===== src/rtl/oam_dma.sv =====
// Sprite DMA: halts the CPU and copies page XX00-XXFF to the OAM data port; passes CPU traffic through when idle.
// Latency: trigger cycle N, HALT in N+1, first READ in N+2 (or N+3 after ALIGN); 513/514 stolen cycles plus waits.
// Backpressure: READ holds its address until bus_data_valid_i; nothing advances without cycle_enable_i.
module oam_dma #(
   parameter logic [15:0] DMA_REGISTER_ADDRESS = 16'h4014,
   parameter logic [15:0] OAM_DATA_ADDRESS     = 16'h2004
) (
   input  logic        clock_i,
   input  logic        reset_n_i,
   input  logic        cycle_enable_i,
   input  logic [15:0] cpu_address_i,
   input  logic        cpu_address_valid_i,
   input  logic [7:0]  cpu_data_i,
   input  logic        cpu_data_valid_i,
   output logic [7:0]  cpu_data_o,
   output logic        cpu_data_valid_o,
   output logic        cpu_halt_o,
   output logic [15:0] bus_address_o,
   output logic        bus_address_valid_o,
   output logic [7:0]  bus_data_o,
   output logic        bus_data_valid_o,
   input  logic [7:0]  bus_data_i,
   input  logic        bus_data_valid_i,
   output logic        busy_o
);

   localparam logic [2:0] IDLE  = 3'd0;
   localparam logic [2:0] HALT  = 3'd1;
   localparam logic [2:0] ALIGN = 3'd2;
   localparam logic [2:0] READ  = 3'd3;
   localparam logic [2:0] WRITE = 3'd4;

   logic [2:0] state;
   logic [7:0] page;
   logic [7:0] index;
   logic [7:0] latch;
   logic       parity;
   logic       trigger;

   assign trigger = (state == IDLE) && cpu_address_valid_i && cpu_data_valid_i &&
                    (cpu_address_i == DMA_REGISTER_ADDRESS);

   // Sequencer: every register advances only on CPU-cycle clocks; parity tracks CPU cycle phase.
   always_ff @(posedge clock_i or negedge reset_n_i) begin
      if (!reset_n_i) begin
         state  <= IDLE;
         page   <= 8'h00;
         index  <= 8'h00;
         latch  <= 8'h00;
         parity <= 1'b0;
      end else if (cycle_enable_i) begin
         parity <= ~parity;
         case (state)
            IDLE: begin
               if (trigger) begin
                  page  <= cpu_data_i;
                  index <= 8'h00;
                  state <= HALT;
               end
            end
            // An odd phase needs one dummy cycle so reads land on the read half of the pair.
            HALT:  state <= parity ? ALIGN : READ;
            ALIGN: state <= READ;
            READ: begin
               if (bus_data_valid_i) begin
                  latch <= bus_data_i;
                  state <= WRITE;
               end
            end
            WRITE: begin
               index <= index + 8'h01;
               state <= (index == 8'hFF) ? IDLE : READ;
            end
            default: state <= IDLE;
         endcase
      end
   end

   // Bus mux: pass-through when idle, DMA-driven otherwise; async reset returns the bus at once.
   always_comb begin
      bus_address_o       = cpu_address_i;
      bus_address_valid_o = cpu_address_valid_i;
      bus_data_o          = cpu_data_i;
      bus_data_valid_o    = cpu_data_valid_i;
      cpu_data_valid_o    = 1'b0;
      case (state)
         IDLE: cpu_data_valid_o = bus_data_valid_i;
         READ: begin
            bus_address_o       = {page, index};
            bus_address_valid_o = 1'b1;
            bus_data_o          = latch;
            bus_data_valid_o    = 1'b0;
         end
         WRITE: begin
            bus_address_o       = OAM_DATA_ADDRESS;
            bus_address_valid_o = 1'b1;
            bus_data_o          = latch;
            bus_data_valid_o    = 1'b1;
         end
         default: begin
            bus_address_o       = 16'h0000;
            bus_address_valid_o = 1'b0;
            bus_data_o          = 8'h00;
            bus_data_valid_o    = 1'b0;
         end
      endcase
   end

   assign cpu_data_o = bus_data_i;
   assign busy_o     = (state != IDLE);
   assign cpu_halt_o = busy_o;

endmodule


===== config.mk =====
export PLATFORM = asap7
export DESIGN_NAME = oam_dma
export DESIGN_NICKNAME = d
export VERILOG_FILES = /design/src/rtl/oam_dma.sv
export SDC_FILE = /design/constraint.sdc
export NUM_CORES = 1
export LEC_CHECK = 0
export CAP_MARGIN = 0
export CORE_ASPECT_RATIO = 0.75
export CORE_UTILIZATION = 58
export CORNER = TC
export DETAILED_ROUTE_END_ITERATION = 6
export DONT_BUFFER_PORTS = 1
export GPL_ROUTABILITY_DRIVEN = 0
export PLACE_DENSITY_LB_ADDON = 0.2
export SKIP_CTS_REPAIR_TIMING = 1
export SYNTH_ARGS = -nofsm -noshare
export SYNTH_HDL_FRONTEND = slang
export SYNTH_SLANG_ARGS = --single-unit

===== constraint.sdc =====
# times in ps, capacitances in fF
create_clock -name clock_i -period 640 [get_ports clock_i]
set_input_delay 32 -clock clock_i [delete_from_list [all_inputs] [get_ports clock_i]]
set_output_delay 32 -clock clock_i [all_outputs]
set_load 3 [all_outputs]

===== asap7_excerpts/config.mk =====
# Excerpt of asap7/config.mk
# The design's config.mk overrides what is set with ?=.
export DONT_USE_CELLS          = *x1p*_ASAP7* *xp*_ASAP7*
export DONT_USE_CELLS          += SDF* ICG*
export PLACE_DENSITY ?= 0.60
export MIN_ROUTING_LAYER       ?= M2
export MIN_CLK_ROUTING_LAYER   ?= M4
export MAX_ROUTING_LAYER       ?= M7

===== asap7_excerpts/tech.lef =====
# Excerpt of asap7/lef/asap7_tech_1x_201209.lef
LAYER M2
  TYPE ROUTING ;
  DIRECTION HORIZONTAL ;
  WIDTH 0.018 ;
  PITCH 0.045 0.036 ;
END M2
LAYER M3
  TYPE ROUTING ;
  DIRECTION VERTICAL ;
  PITCH 0.036 ;
  WIDTH 0.018 ;
END M3
LAYER M4
  TYPE ROUTING ;
  DIRECTION HORIZONTAL ;
  PITCH 0.048 ;
  WIDTH 0.024 ;
END M4
LAYER M5
  TYPE ROUTING ;
  DIRECTION VERTICAL ;
  PITCH 0.048 ;
  WIDTH 0.024 ;
END M5
LAYER M6
  TYPE ROUTING ;
  DIRECTION HORIZONTAL ;
  PITCH 0.064 ;
  WIDTH 0.032 ;
END M6
LAYER M7
  TYPE ROUTING ;
  DIRECTION VERTICAL ;
  PITCH 0.064 ;
  WIDTH 0.032 ;
  TYPE ROUTING ;
  DIRECTION VERTICAL ;
END M7
# Excerpt of asap7/lef/asap7sc7p5t_28_R_1x_220121a.lef
SITE asap7sc7p5t
  CLASS CORE ;
  SIZE 0.054 BY 0.270 ;
END asap7sc7p5t

===== asap7_excerpts/setRC.tcl =====
# Excerpt of asap7/setRC.tcl
# Resistance in kohm and capacitance in fF, per um of wire. Final timing uses extracted values instead.
set_layer_rc -layer M2 -resistance 4.62311E-02 -capacitance 1.84542E-01
set_layer_rc -layer M3 -resistance 3.63251E-02 -capacitance 1.53955E-01
set_layer_rc -layer M4 -resistance 2.03083E-02 -capacitance 1.89434E-01
set_layer_rc -layer M5 -resistance 1.93005E-02 -capacitance 1.71593E-01
set_layer_rc -layer M6 -resistance 1.18619E-02 -capacitance 1.76146E-01
set_layer_rc -layer M7 -resistance 1.25311E-02 -capacitance 1.47030E-01
set_wire_rc -signal -resistance 3.23151E-02 -capacitance 1.73323E-01
set_wire_rc -clock -resistance 5.13971E-02 -capacitance 1.44549E-01

===== asap7_excerpts/cells.lib =====
/* Excerpt of the cell library that the flow read, with its values unchanged. Cells: for some kinds
   of gate, the type with the most instances after synthesis of the first run. Some cells of the
   worst setup path after layout of the first run are included. Some of that path's arcs have their
   delay table, with only the index points near the path's slews and loads. Units and nominal
   conditions, the same in each file, are given once. Everything else is left out. */
/* asap7/lib/NLDM/asap7sc7p5t_AO_RVT_TT_nldm_211120.lib.gz */
library (asap7sc7p5t_AO_RVT_TT_nldm_211120) {
  delay_model : table_lookup;
  capacitive_load_unit (1,ff);
  leakage_power_unit : "1pW";
  time_unit : "1ps";
  voltage_unit : "1V";
  input_threshold_pct_fall : 50;
  input_threshold_pct_rise : 50;
  nom_temperature : 25;
  nom_voltage : 0.7;
  output_threshold_pct_fall : 50;
  output_threshold_pct_rise : 50;
  slew_lower_threshold_pct_fall : 10;
  slew_lower_threshold_pct_rise : 10;
  slew_upper_threshold_pct_fall : 90;
  slew_upper_threshold_pct_rise : 90;
  operating_conditions (PVT_0P7V_25C) {
    process : 1;
    temperature : 25;
    voltage : 0.7;
  }
  cell (AO32x1_ASAP7_75t_R) {
    area : 0.11664;
    leakage_power () {
      value : 118.948;
    }
    pin (Y) {
      direction : output;
      function : "(A1 * A2 * A3) + (B1 * B2)";
    }
    pin (A1) {
      direction : input;
      capacitance : 0.502399;
    }
    pin (A2) {
      direction : input;
      capacitance : 0.416872;
    }
    pin (A3) {
      direction : input;
      capacitance : 0.465327;
    }
    pin (B1) {
      direction : input;
      capacitance : 0.443051;
    }
    pin (B2) {
      direction : input;
      capacitance : 0.401133;
    }
  }
}
/* asap7/lib/NLDM/asap7sc7p5t_INVBUF_RVT_TT_nldm_220122.lib.gz */
library (asap7sc7p5t_INVBUF_RVT_TT_nldm_211120) {
  lu_table_template (delay_template_7x7_x1) {
    variable_1 : input_net_transition;
    variable_2 : total_output_net_capacitance;
  }
  cell (BUFx2_ASAP7_75t_R) {
    area : 0.0729;
    leakage_power () {
      value : 136.426;
    }
    pin (Y) {
      direction : output;
      function : "A";
      timing () {
        related_pin : "A";
        timing_sense : positive_unate;
        timing_type : combinational;
        cell_rise (delay_template_7x7_x1) {
          index_1 ("5, 10, 20");
          index_2 ("1.44, 2.88, 5.76");
          values ( \
            "17.1391, 20.4947, 26.5415", \
            "18.9382, 22.2233, 28.3809", \
            "22.2077, 25.515, 31.5351" \
          );
        }
      }
    }
    pin (A) {
      direction : input;
      capacitance : 0.534279;
    }
  }
  cell (INVx1_ASAP7_75t_R) {
    area : 0.04374;
    leakage_power () {
      value : 51.1588;
    }
    pin (Y) {
      direction : output;
      function : "!A";
    }
    pin (A) {
      direction : input;
      capacitance : 0.619928;
    }
  }
  cell (INVx2_ASAP7_75t_R) {
    area : 0.05832;
    pin (Y) {
      direction : output;
      function : "!A";
      timing () {
        related_pin : "A";
        timing_sense : negative_unate;
        timing_type : combinational;
        cell_fall (delay_template_7x7_x1) {
          index_1 ("40, 80, 160");
          index_2 ("2.88, 5.76, 11.52, 23.04");
          values ( \
            "17.2747, 24.2315, 34.7631, 53.3924", \
            "22.9061, 32.6405, 46.77, 67.9027", \
            "30.1373, 43.4081, 62.7872, 91.71" \
          );
        }
      }
    }
    pin (A) {
      direction : input;
      capacitance : 1.19281;
    }
  }
}
/* asap7/lib/NLDM/asap7sc7p5t_OA_RVT_TT_nldm_211120.lib.gz */
library (asap7sc7p5t_OA_RVT_TT_nldm_211120) {
  cell (OA21x2_ASAP7_75t_R) {
    area : 0.10206;
    leakage_power () {
      value : 177.822;
    }
    pin (Y) {
      direction : output;
      function : "(A1 * B) + (A2 * B)";
    }
    pin (A1) {
      direction : input;
      capacitance : 0.554684;
    }
    pin (A2) {
      direction : input;
      capacitance : 0.584891;
    }
    pin (B) {
      direction : input;
      capacitance : 0.572654;
    }
  }
}
/* asap7/lib/NLDM/asap7sc7p5t_SEQ_RVT_TT_nldm_220123.lib */
library (asap7sc7p5t_SEQ_RVT_TT_nldm_220123) {
  lu_table_template (delay_template_7x7) {
    variable_1 : input_net_transition;
    variable_2 : total_output_net_capacitance;
  }
  cell (DFFASRHQNx1_ASAP7_75t_R) {
    area : 0.37908;
    leakage_power () {
      value : 288.555;
    }
    pin (QN) {
      direction : output;
      function : "IQN";
      timing () {
        related_pin : "CLK";
        timing_sense : non_unate;
        timing_type : rising_edge;
        cell_rise (delay_template_7x7) {
          index_1 ("20, 40, 80");
          index_2 ("5.76, 11.52, 23.04");
          values ( \
            "84.197, 108.496, 154.343", \
            "89.7751, 114.05, 160.054", \
            "97.6775, 121.97, 167.944" \
          );
        }
      }
    }
    pin (CLK) {
      direction : input;
      capacitance : 0.462899;
    }
    pin (D) {
      direction : input;
      capacitance : 0.561679;
    }
    pin (RESETN) {
      direction : input;
      capacitance : 0.73979;
    }
    pin (SETN) {
      direction : input;
      capacitance : 1.07945;
    }
    ff (IQN,IQNN) {
      clear : "!SETN";
      clocked_on : "CLK";
      next_state : "!D";
      preset : "!RESETN";
    }
  }
}
/* asap7/lib/NLDM/asap7sc7p5t_SIMPLE_RVT_TT_nldm_211120.lib.gz */
library (asap7sc7p5t_SIMPLE_RVT_TT_nldm_211120) {
  lu_table_template (delay_template_7x7_x1) {
    variable_1 : input_net_transition;
    variable_2 : total_output_net_capacitance;
  }
  cell (NAND2x1_ASAP7_75t_R) {
    area : 0.08748;
    pin (Y) {
      direction : output;
      function : "(!A) + (!B)";
      timing () {
        related_pin : "B";
        timing_sense : negative_unate;
        timing_type : combinational;
        cell_rise (delay_template_7x7_x1) {
          index_1 ("80, 160, 320");
          index_2 ("0.72, 1.44, 2.88");
          values ( \
            "24.1527, 30.6965, 40.686", \
            "33.4962, 42.2914, 56.0224", \
            "47.5216, 58.9688, 78.0247" \
          );
        }
      }
    }
    pin (A) {
      direction : input;
      capacitance : 0.990183;
    }
    pin (B) {
      direction : input;
      capacitance : 0.990331;
    }
  }
  cell (OR5x1_ASAP7_75t_R) {
    area : 0.11664;
    pin (Y) {
      direction : output;
      function : "(A) + (B) + (C) + (D) + (E)";
      timing () {
        related_pin : "A";
        timing_sense : positive_unate;
        timing_type : combinational;
        cell_fall (delay_template_7x7_x1) {
          index_1 ("40, 80");
          index_2 ("5.76, 11.52, 23.04");
          values ( \
            "68.7139, 89.2753, 127.391", \
            "78.1715, 98.5103, 136.784" \
          );
        }
      }
    }
    pin (A) {
      direction : input;
      capacitance : 0.516661;
    }
    pin (B) {
      direction : input;
      capacitance : 0.469667;
    }
    pin (C) {
      direction : input;
      capacitance : 0.468006;
    }
    pin (D) {
      direction : input;
      capacitance : 0.468636;
    }
    pin (E) {
      direction : input;
      capacitance : 0.505944;
    }
  }
}

### Yosys cells after proc, flatten, opt, wreduce, memory -nomap -nowiden

Index checks and enable logic that the tools add are counted.

| storage, ports and cells | value |
|---|---|
| register bits | 28 |

| cells by class | value |
|---|---|
| add/subtract/negate cells | 1 |
| eq/ne operators | 8 |
| muxes and demuxes | 12 |
| bitwise operators | 1 |
| reductions and logical operators | 11 |

Operators by type and width:

| operator | number |
|---|---|
| 16-bit case mux with 3 select lines | 1 |
| 8-bit case mux with 2 select lines | 2 |
| 16-bit by 15-bit == test with 1-bit output (second input constant) | 1 |
| 3-bit case mux with 5 select lines | 1 |
| 3-bit AND reduction | 4 |
| 8-bit by 1-bit adder with 8-bit output (second input constant) | 1 |
| 8-bit == test (second input constant) | 1 |
| 8-bit 2-to-1 mux | 1 |
| 3-bit by 2-bit == test with 1-bit output (second input constant) | 2 |
| 3-bit 2-to-1 mux | 2 |
| 2-bit inequality test (second input constant) | 2 |
| 1-bit case mux with 2 select lines | 2 |
| 3-bit by 1-bit == test with 1-bit output (second input constant) | 1 |
| 3-bit == test (second input constant) | 1 |
| 1-bit logical AND | 3 |
| 3-bit logical NOT | 1 |
| 3-bit nonzero test | 1 |
| 1-bit 2-to-1 mux | 2 |
| 2-bit 2-to-1 mux | 1 |
| 2-bit nonzero test | 1 |
| 2-bit OR reduction | 1 |
| 1-bit NOT | 1 |

### Logic depth before layout (Yosys ltp)

Gate-level depths: netlist of the first run.

| logic depth | value |
|---|---|
| word-level depth | 6 |
| depth in mapped cells | 8 |

### Worst setup path before layout of the first run

No wires, ideal clock.

| timing | value |
|---|---|
| path type | flip-flop to flip-flop |
| start point | register state[1] |
| end point | register page[6] |
| setup time | 18.8 ps |
| arrival time | 261.2 ps |
| setup slack | 360.0 ps |
| cell stages (with the launch flop) | 9 |
| buffers on the path | 3 |
| cell sequence | DFFASRHQNx1 > BUFx3 > AND3x1 > INVx2 > OR5x1 > BUFx6f > BUFx12f > NAND2x1 > OA21x2 |

| between the ends | value |
|---|---|
| word-level cells in the longest chain between the ends | 5 |

Ends and longest elaborated chain:

| item | line | text |
|---|---|---|
| start, declared | 33 | `logic [2:0] state;` |
| start signal, assigned | 62 | `HALT: state <= parity ? ALIGN : READ;` |
| start signal, assigned | 72 | `state <= (index == 8'hFF) ? IDLE : READ;` |
| 3-bit logical NOT * | 40, 53 |  |
| 1-bit logical AND (3 in a row) | 40 | `assign trigger = (state == IDLE) && cpu_address_valid_i && cpu_data_valid_i &&` |
| 3-bit AND reduction (no line) * | - |  |
| end signal, assigned | 56 | `page <= cpu_data_i;` |
| end, declared | 34 | `logic [7:0] page;` |

Mark *: on every way between the ends. The rest lies on a longest branch, timed or not.
A chain may end at the register's enable or synchronous reset.

### Worst setup path after layout of the first run

| timing | value |
|---|---|
| start point | register state[0] |
| end point | register page[4] |

The elaborated chain is that of the path after synthesis.

### The excerpt's cells in the synthesized netlist of the first run

Cells by type:

| cell type | number | area (um2) |
|---|---|---|
| INVx1 | 34 | 1.487 |
| DFFASRHQNx1 | 28 | 10.614 |
| AO32x1 | 25 | 2.916 |
| BUFx2 | 17 | 1.239 |
| OA21x2 | 16 | 1.633 |
| NAND2x1 | 11 | 0.962 |
| OR5x1 | 4 | 0.467 |
| INVx2 | 1 | 0.058 |
| types not in the excerpt (17) | 74 | 7.203 |
| all cells | 210 | 26.579 |

### Slew, load and delay along the final worst setup path of the first run

With extracted wires. A load is pins plus wire; the timer also models wire resistance, so a delay can differ from the table's value at that load.

| launch | value |
|---|---|
| path type | flip-flop to flip-flop |
| clock arrival at the launching flip-flop | 51.2 ps |

Arc by arc:

| cell type | arc | transitions | input wire delay (ps) | input slew (ps) | load capacitance (fF) | cell delay (ps) | output arrival (ps) |
|---|---|---|---|---|---|---|---|
| DFFASRHQNx1 | CLK->QN | rise->rise | 0.0 | 44.8 | 5.88 | 90.9 | 142.1 |
| AND3x1 | A->Y | rise->rise | 0.8 | 65.9 | 11.46 | 79.6 | 222.5 |
| INVx2 | A->Y | rise->fall | 0.7 | 110.1 | 6.99 | 39.8 | 263.1 |
| OR5x1 | A->Y | fall->fall | 0.2 | 48.7 | 14.25 | 98.8 | 362.1 |
| NAND2x1 | B->Y | fall->rise | 2.9 | 112.8 | 0.85 | 29.3 | 394.3 |
| OA21x2 | B->Y | rise->rise | 0.1 | 31.4 | 0.69 | 25.6 | 420.0 |
| BUFx2 | A->Y | rise->rise | 0.1 | 12.8 | 0.97 | 18.7 | 438.9 |

| end of the path | value |
|---|---|
| arrival time | 439.0 ps |
| data required time | 676.8 ps |
| setup slack | 237.8 ps |

==> qor.csv, run 1 <==
stage;metric;value;unit
worst_setup_path;crit-path leading delay family;simple AND/OR/NAND/NOR gates;
worst_hold_path;hold wc startpoint;cycle_enable_i;
clock_network;clk slew on worst S/H paths;45;ps
grt;largest net degree at the start of global routing;30;
routing;DR DRC count;0;
sta;Final setup viols;0;
die;Starting Density;60.28;%
synthesis;Mapped Area;26.58;sq um
final_layout;fin cells;299;
job;maxcap violations;0;
final_layout;Layout area overhead;13.88;%
final_layout;number of diodes;0;
power;Leak;21.75;nW
worst_setup_path;R2R Path Start;state[0];
clock_network;number of CTS-inserted buffers;3;
worst_setup_path;critical path cell sequence;AND3x1, INVx2, OR5x1, NAND2x1, OA21x2, BUFx2;
worst_setup_path;crit path from;state[0];
worst_setup_path;Worst Setup Path Type;flip-flop to flip-flop;
grt;global-route wire length before repair;921;um
sta;worst-case clock skew;4.988;ps
die;core area;44.09;sq um
clock_network;CTS sink count;28;
routing;antenna-violating nets left;0;
die;Die Ht;7.862;um
clock_network;maximum clock insertion buffer count;2;
sta;worst hold slack;4.271;ps
worst_setup_path;Crit. End Element;flip-flop;
worst_setup_path;Stages on worst setup path;6;
final_layout;NumNets Final;296;
synthesis;Syn Inst Count;210;
grt;Remaining Overflow, GRT;0;
worst_setup_path;CP required;677;ps
place;DP Wirelength;481.9;um
sta;Final Hold Viols;0;
sta;Worst-Margin Slew;141.8;ps
worst_setup_path;CP peak stage delay;99;ps
synthesis;Synth area leaders;DFFASRHQNx1 40%, AO32x1 11%, AO21x1 6.6%;
routing;DRT Pass-1 Iters;4;
worst_setup_path;CP max FO;18;
sta;fmax;2486;MHz
die;die area;77.17;sq um
synthesis;dominant cell type by area after synthesis;DFFASRHQNx1;
worst_setup_path;Worst Reg-to-Reg Cells;6;
synthesis;Avg Inst Size Synth;0.1266;sq um
routing;initial drt markers;91;
place;placed insts;259;
place;Post-Place Worst Slack;265.1;ps
worst_setup_path;flop2flop setup slack;238;ps
final_layout;layout cell share with drive strength beyond 1;27.63;%
status;status;completed;
grt;vias in the first global route;1857;
power;peak supply drop;0.002575;V
clock_network;TritonCTS clock tree;done;
synthesis;Synth Warn #;1;
worst_hold_path;worst hold path class;input pin to flip-flop;
routing;final WL;644;um
final_layout;Util after Layout;68.65;%
routing;wire length per cell;2.154;um
synthesis;Synth top area share;39.93;%
place;I/O Buffers;0;
grt;gr usage total;9.626;%
sta;max_slew headroom;55.70;%
clock_network;CTS root buffer;BUFx2;
sta;Setup TNS Final;0;ps
sta;Tmin final;402.2;ps
sta;Final WS setup;237.8;ps
power;PD cells;8103;mW/mm^2
sta;crit share post-route;62.85;%
die;Ports;75;
clock_network;H-tree levels;1;
sta;fin. max-slew vios;0;
worst_setup_path;CP Data Arrival Time;439;ps
worst_hold_path;hold path depth;2;
clock_network;clock latency at the later pin of the worst-skew pair;51;ps
sta;RSZ-0062 raised after global routing;false;
routing;post-DR vias/cell;7.425;
synthesis;sequential element share of the synthesized area;39.93;%
synthesis;Yosys cell types;25;
die;Die W;9.816;um
worst_setup_path;Slowest cell on crit path;OR5x1;
routing;vias post-DR;2220;
worst_setup_path;Bufs and invs on worst path;2;
worst_setup_path;startpoint types;flip-flop;
die;# rows;21;
synthesis;Yosys reg bits;28;
synthesized netlist by cell type:
library cell	number
AO21x1	20
INVx1	34
OA211x2	1
OR5x1	4
NAND2x1	11
AND3x1	8
XNOR2x2	1
AO221x1	4
BUFx6f	1
NOR2x1	12
XOR2x2	1
BUFx2	17
AND2x2	7
DFFASRHQNx1	28
AO32x1	25
OAI21x1	2
OR3x1	5
OR2x2	3
OA21x2	16
OR4x1	4
BUFx12f	1
TIEHIx1	1
BUFx3	2
AND4x1	1
INVx2	1
area by class of cell:
cell class | instances | area (sq um)
Fill cell | 243 | 13.82
Multi-Input combinational cell | 125 | 12.55
Sequential cell | 28 | 10.61
Timing Repair Buffer | 37 | 2.712
Inverter | 35 | 1.545
Tap cell | 42 | 1.225
Tie cell | 28 | 1.225
Clock buffer | 4 | 0.3937
logic make-up after synthesis:
logic type,share of synthesized area [%]
AOI/OAI and AO/OA,27.21
xor gates and xnor gates,1.207
buffers and inverters,12.67
DFF,39.93
other,0.1646
and+or+nand+nor,18.82
power breakdown:
group | switching, W | internal (W) | total [W]
combinational | 0.0000815 | 0.0000566 | 0.000138
clock | 0.0000146 | 0.0000101 | 0.0000248
sequential | 0.0000161 | 0.0000663 | 0.0000824
through the flow:
stage / instance area [sq um] / power (W)
after floorplan: 27.76 / 0.0002027
after global placement: 27.25 / 0.0002060
after detailed placement: 27.25 / 0.0002088
after CTS: 27.64 / 0.0002322
after global routing: 30.27 / 0.0002529
final: 30.27 / 0.0002453
worst paths after layout:
check,to
setup reg to reg,page[4]
hold reg to reg,index[3]
setup / recovery,page[4]
min in group asynchronous,state[0]
max in group asynchronous,latch[5]
hold / removal,parity
sequential cells by signal (all words and copies together), names as in the netlist:
name,flops
parity,1
page,8
latch,8
index,8
state,3
layout by cell type (no fill, tap or decap), types with 2 or more instances in the layout:
cell	synthesis	final
AND3x1	8	8
NAND2x1	11	11
AO221x1	4	4
AO21x1	20	20
NOR2x1	12	12
OR3x1	5	5
OA21x2	16	16
OR2x2	3	3
BUFx2	17	39
DFFASRHQNx1	28	28
AO32x1	25	25
OR4x1	4	4
OR5x1	4	4
INVx1	34	34
OAI21x1	2	2
AND2x2	7	7
TIEHIx1	1	28
layer usage:
layer  GRT usage (%)  wire, um
M7                 0         0
M6                 0         0
M5             3.410        41
M4             5.370       109
M3             19.30       300
M2             19.33       192
No activity file was read; power rests on OpenSTA's default activity.
==> run 2: changes to the inputs <==
- clock period: 640 -> 420 ps (I/O delays scaled with it)
==> qor.csv, run 2 (synthesized netlist as in run 1, its figures left out) <==
stage;metric;value;unit
sta;Final WS setup;57.42;ps
sta;RSZ-0062 raised after global routing;false;
final_layout;post-route cell area;32.06;sq um
final_layout;number of fillers in the final layout;222;
die;# rows;21;
routing;initial drt markers;87;
die;core area;44.09;sq um
die;Ports;75;
sta;Final setup viols;0;
routing;antenna-violating nets left;0;
final_layout;largest registers;index (8), latch (8), page (8);
worst_setup_path;crit-path leading delay family;buffers and inverters;
routing;wire length per cell;2.111;um
sta;Setup TNS Final;0;ps
worst_setup_path;Bufs and invs on worst path;2;
worst_setup_path;CP max FO;29;
worst_setup_path;CP Data Arrival Time;342;ps
grt;vias in the first global route;1903;
routing;final WL;682;um
die;Die W;9.816;um
job;maxcap violations;0;
worst_setup_path;CP peak stage delay;68;ps
die;Die Ht;7.862;um
sta;Final Hold Viols;0;
final_layout;layout cell share with drive strength beyond 1;33.81;%
final_layout;number of diodes;0;
clock_network;clock latency at the later pin of the worst-skew pair;52;ps
sta;Tmin final;362.6;ps
worst_setup_path;Crit. End Element;primary output;
place;I/O Buffers;0;
worst_setup_path;CP required;399;ps
die;die area;77.17;sq um
power;PD cells;12090;mW/mm^2
worst_setup_path;critical path cell sequence;BUFx3, INVx1, AND2x2, OR2x2, AO32x1;
grt;Remaining Overflow, GRT;0;
worst_setup_path;Slowest cell on crit path;DFFASRHQNx1;
final_layout;most frequent cells in the layout;60 x BUFx2, 34 x INVx1, 28 x DFFASRHQNx1, 28 x TIEHIx1, 25 x AO32x1;
sta;fin. max-slew vios;0;
final_layout;NumNets Final;320;
worst_setup_path;Worst Setup Path Type;flip-flop to primary output;
clock_network;CTS root buffer;BUFx2;
place;DP Wirelength;475.3;um
place;placed cell area;27.51;sq um
status;status;completed;
routing;DR DRC count;0;
power;Leak;23.62;nW
clock_network;maximum clock insertion buffer count;2;
worst_setup_path;startpoint types;flip-flop;
grt;largest net degree at the start of global routing;30;
clock_network;TritonCTS clock tree;done;
sta;Worst-Margin Slew;147.3;ps
sta;crit share post-route;86.33;%
routing;post-DR vias/cell;7.368;
grt;global-route wire length before repair;925;um
clock_network;CTS sink count;28;
sta;fmax;2758;MHz
clock_network;number of CTS-inserted buffers;3;
worst_hold_path;worst hold path class;input pin to asynchronous set/reset pin;
clock_network;clk slew on worst S/H paths;47;ps
place;Post-Place Worst Slack;95.42;ps
power;peak supply drop;0.003993;V
grt;gr usage total;9.606;%
clock_network;H-tree levels;1;
die;Starting Density;60.28;%
sta;max_slew headroom;53.96;%
final_layout;most common cell after layout, fill and taps aside;BUFx2;
sta;worst-case clock skew;5.167;ps
routing;vias post-DR;2380;
routing;DRT Pass-1 Iters;4;
final_layout;Layout area overhead;20.63;%
run 2: path summary, 6_finish.rpt:
path                                 from            end  slack, ps  cells after the start
max in group asynchronous       reset_n_i        page[1]        342                      4
min in group clock_i       cycle_enable_i         parity         10                      3
setup reg to reg                 state[1]        page[4]         67                      7
hold / removal                  reset_n_i       index[2]        0.4                      3
setup / recovery                 state[2]  bus_data_o[5]         57                      5
hold reg to reg                  index[3]       index[3]         78                      2
run 2: where the power goes:
part,switching (W),internal (W)
Sequential,0.0000243,0.000101
Combinational,0.000128,0.0000952
Clock,0.0000234,0.0000154
Total,0.000176,0.000212
run 2: layout make-up:
class | count | area (sq um) | area share [%]
Multi-Input combinational cell | 125 | 12.55 | 39.15
Clock buffer | 4 | 0.3937 | 1.228
Tap cell | 42 | 1.225 | 3.820
Sequential cell | 28 | 10.61 | 33.11
Timing Repair Buffer | 61 | 4.505 | 14.05
Tie cell | 28 | 1.225 | 3.820
Inverter | 35 | 1.545 | 4.820
run 2: worst register-to-register path: cells and delay by family (launching register included):
kind	cells	stage delay [ps]
simple gates	3	156
flops	1	93
buf+inv	3	65
compound gates	1	26
run 2: routing by layer:
metal  routed length, um  share of wire [%]  GRT usage, %
M3                   322                 47         18.45
M6                     0                  0             0
M5                    40                5.9         3.642
M2                   207                 30         20.47
M7                     0                  0             0
M4                   111                 16         4.849
run 2: through the flow:
stage | util (%) | hold WS [ps] | total power (W) | std cells
after floorplan | - | -0.1627 | 0.0003088 | 237
after global placement | 62.40 | 0.5130 | 0.0003201 | 262
after detailed placement | 62.40 | 0.3852 | 0.0003230 | 262
after CTS | 63.29 | -64.70 | 0.0003601 | 266
after global routing | 72.72 | 0.3526 | 0.0003979 | 323
final | 72.72 | 0.3590 | 0.0003876 | 323
==> run 3: changes to the inputs <==
- CORE_ASPECT_RATIO: 0.75 -> not set
- CORE_MARGIN: not set -> 0.75
- GPL_ROUTABILITY_DRIVEN: 0 -> not set
==> qor.csv, run 3 (synthesized netlist as in run 1, its figures left out) <==
stage;metric;value;unit
sta;Tmin final;385.1;ps
routing;DR DRC count;0;
power;PD cells;11890;mW/mm^2
final_layout;area taken by multi-input logic gates;12.55;sq um
power;Leak;23.39;nW
sta;RSZ-0062 raised after global routing;false;
final_layout;layout cell share with drive strength beyond 1;33.57;%
die;# rows;24;
grt;gr usage total;11.09;%
worst_setup_path;R2R Path Start;state[2];
place;I/O Buffers;0;
final_layout;Util after Layout;73.30;%
routing;final WL;657;um
routing;post-DR vias/cell;7.299;
clock_network;number of CTS-inserted buffers;3;
sta;fmax;2597;MHz
die;Die W;8.269;um
routing;wire length per cell;2.003;um
place;DP Wirelength;460.8;um
power;peak supply drop;0.002657;V
worst_setup_path;CP max FO;17;
worst_setup_path;crit path from;state[2];
die;core area;43.74;sq um
clock_network;TritonCTS clock tree;done;
worst_setup_path;CP required;399;ps
worst_hold_path;hold wc startpoint;cycle_enable_i;
worst_setup_path;Crit. End Element;primary output;
sta;Final Hold Viols;0;
routing;DRT Pass-1 Iters;2;
sta;Worst-Margin Slew;143.2;ps
sta;crit share post-route;91.68;%
final_layout;number of diodes;0;
grt;vias in the first global route;1935;
die;Ports;75;
worst_hold_path;worst hold path class;input pin to flip-flop;
die;die area;68.38;sq um
job;maxcap violations;0;
clock_network;CTS root buffer;BUFx2;
grt;Remaining Overflow, GRT;0;
worst_setup_path;CP Data Arrival Time;364;ps
sta;Final setup viols;0;
routing;initial drt markers;49;
routing;antenna-violating nets left;0;
status;status;completed;
grt;largest net degree at the start of global routing;29;
sta;worst-case clock skew;5.397;ps
die;Starting Density;60.77;%
final_layout;most common cell after layout, fill and taps aside;BUFx2;
final_layout;largest registers;index (8), latch (8), page (8);
final_layout;Layout area overhead;20.63;%
sta;Setup TNS Final;0;ps
sta;fin. max-slew vios;0;
final_layout;register area;10.61;sq um
clock_network;clk slew on worst S/H paths;51;ps
routing;vias post-DR;2394;
clock_network;clock latency at the later pin of the worst-skew pair;54;ps
clock_network;H-tree levels;1;
final_layout;number of fillers in the final layout;219;
sta;max_slew headroom;55.24;%
grt;global-route wire length before repair;943;um
clock_network;maximum clock insertion buffer count;2;
final_layout;NumNets Final;319;
worst_setup_path;Worst Setup Path Type;flip-flop to primary output;
die;Die Ht;8.269;um
clock_network;CTS sink count;28;
final_layout;most frequent cells in the layout;59 x BUFx2, 34 x INVx1, 28 x DFFASRHQNx1, 28 x TIEHIx1, 25 x AO32x1;
worst_setup_path;startpoint types;flip-flop;
place;routability cong.;0.5634;
## run 3: changes by cell type in the layout (fill, tap and decap cells not counted), sizes merged
| cell | delta |
|---|---|
| BUF | -2 |
| INV | +1 |
## run 3: stage by stage
step	instances	setup slack, ps	cell area (sq um)	power [W]	hold slack, ps
after floorplan	237	140.0	27.76	0.0003088	-0.1627
after global placement	268	117.3	27.69	0.0003194	0.2429
after detailed placement	268	107.9	27.69	0.0003225	0.1690
after CTS	272	39.66	27.98	0.0003537	-65.83
after global routing	328	23.98	32.06	0.0003927	5.199
final	328	34.92	32.06	0.0003812	5.991
## run 3: routing by layer
layer | track usage (%) | vias up | routed length (um)
M7 | 0 | - | 0
M6 | 0 | 0 | 0
M5 | 4.728 | 0 | 38
M4 | 3.998 | 53 | 104
M3 | 20.46 | 276 | 320
M2 | 25.32 | 1219 | 193
M1 | - | 846 | -
## run 3: cell type report
cell class,instances,share of cell area (%)
multi-input cells,125,39.15
flip-flops and latches,28,33.11
repair buffers,60,13.82
inverters,35,4.820
well taps,48,4.366
tie cells,28,3.820
clock buffers,3,0.6821
clock inverters,1,0.2274
## run 3: final timing paths
path	endpoint	slack (ps)	cells past startpoint
max	bus_data_o[4]	35	5
min	parity	6	3
max reg2reg	page[4]	85	6
min reg2reg	index[3]	76	2
max in group asynchronous	state[1]	381	3
min in group asynchronous	latch[3]	9	3
## run 3: power breakdown
part | total, W | switching, W | internal, W
clock network | 0.0000339 | 0.0000253 | 0.00000854
logic | 0.000220 | 0.000124 | 0.0000951
registers | 0.000128 | 0.0000268 | 0.000101
total | 0.000381 | 0.000177 | 0.000205
## run 3: critical path, stage by stage, from the launching register on
cell and delay (ps):
DFFASRHQNx1 103, BUFx3 48, INVx1 34, AND2x2 39, OR2x2 37, AO32x1 45
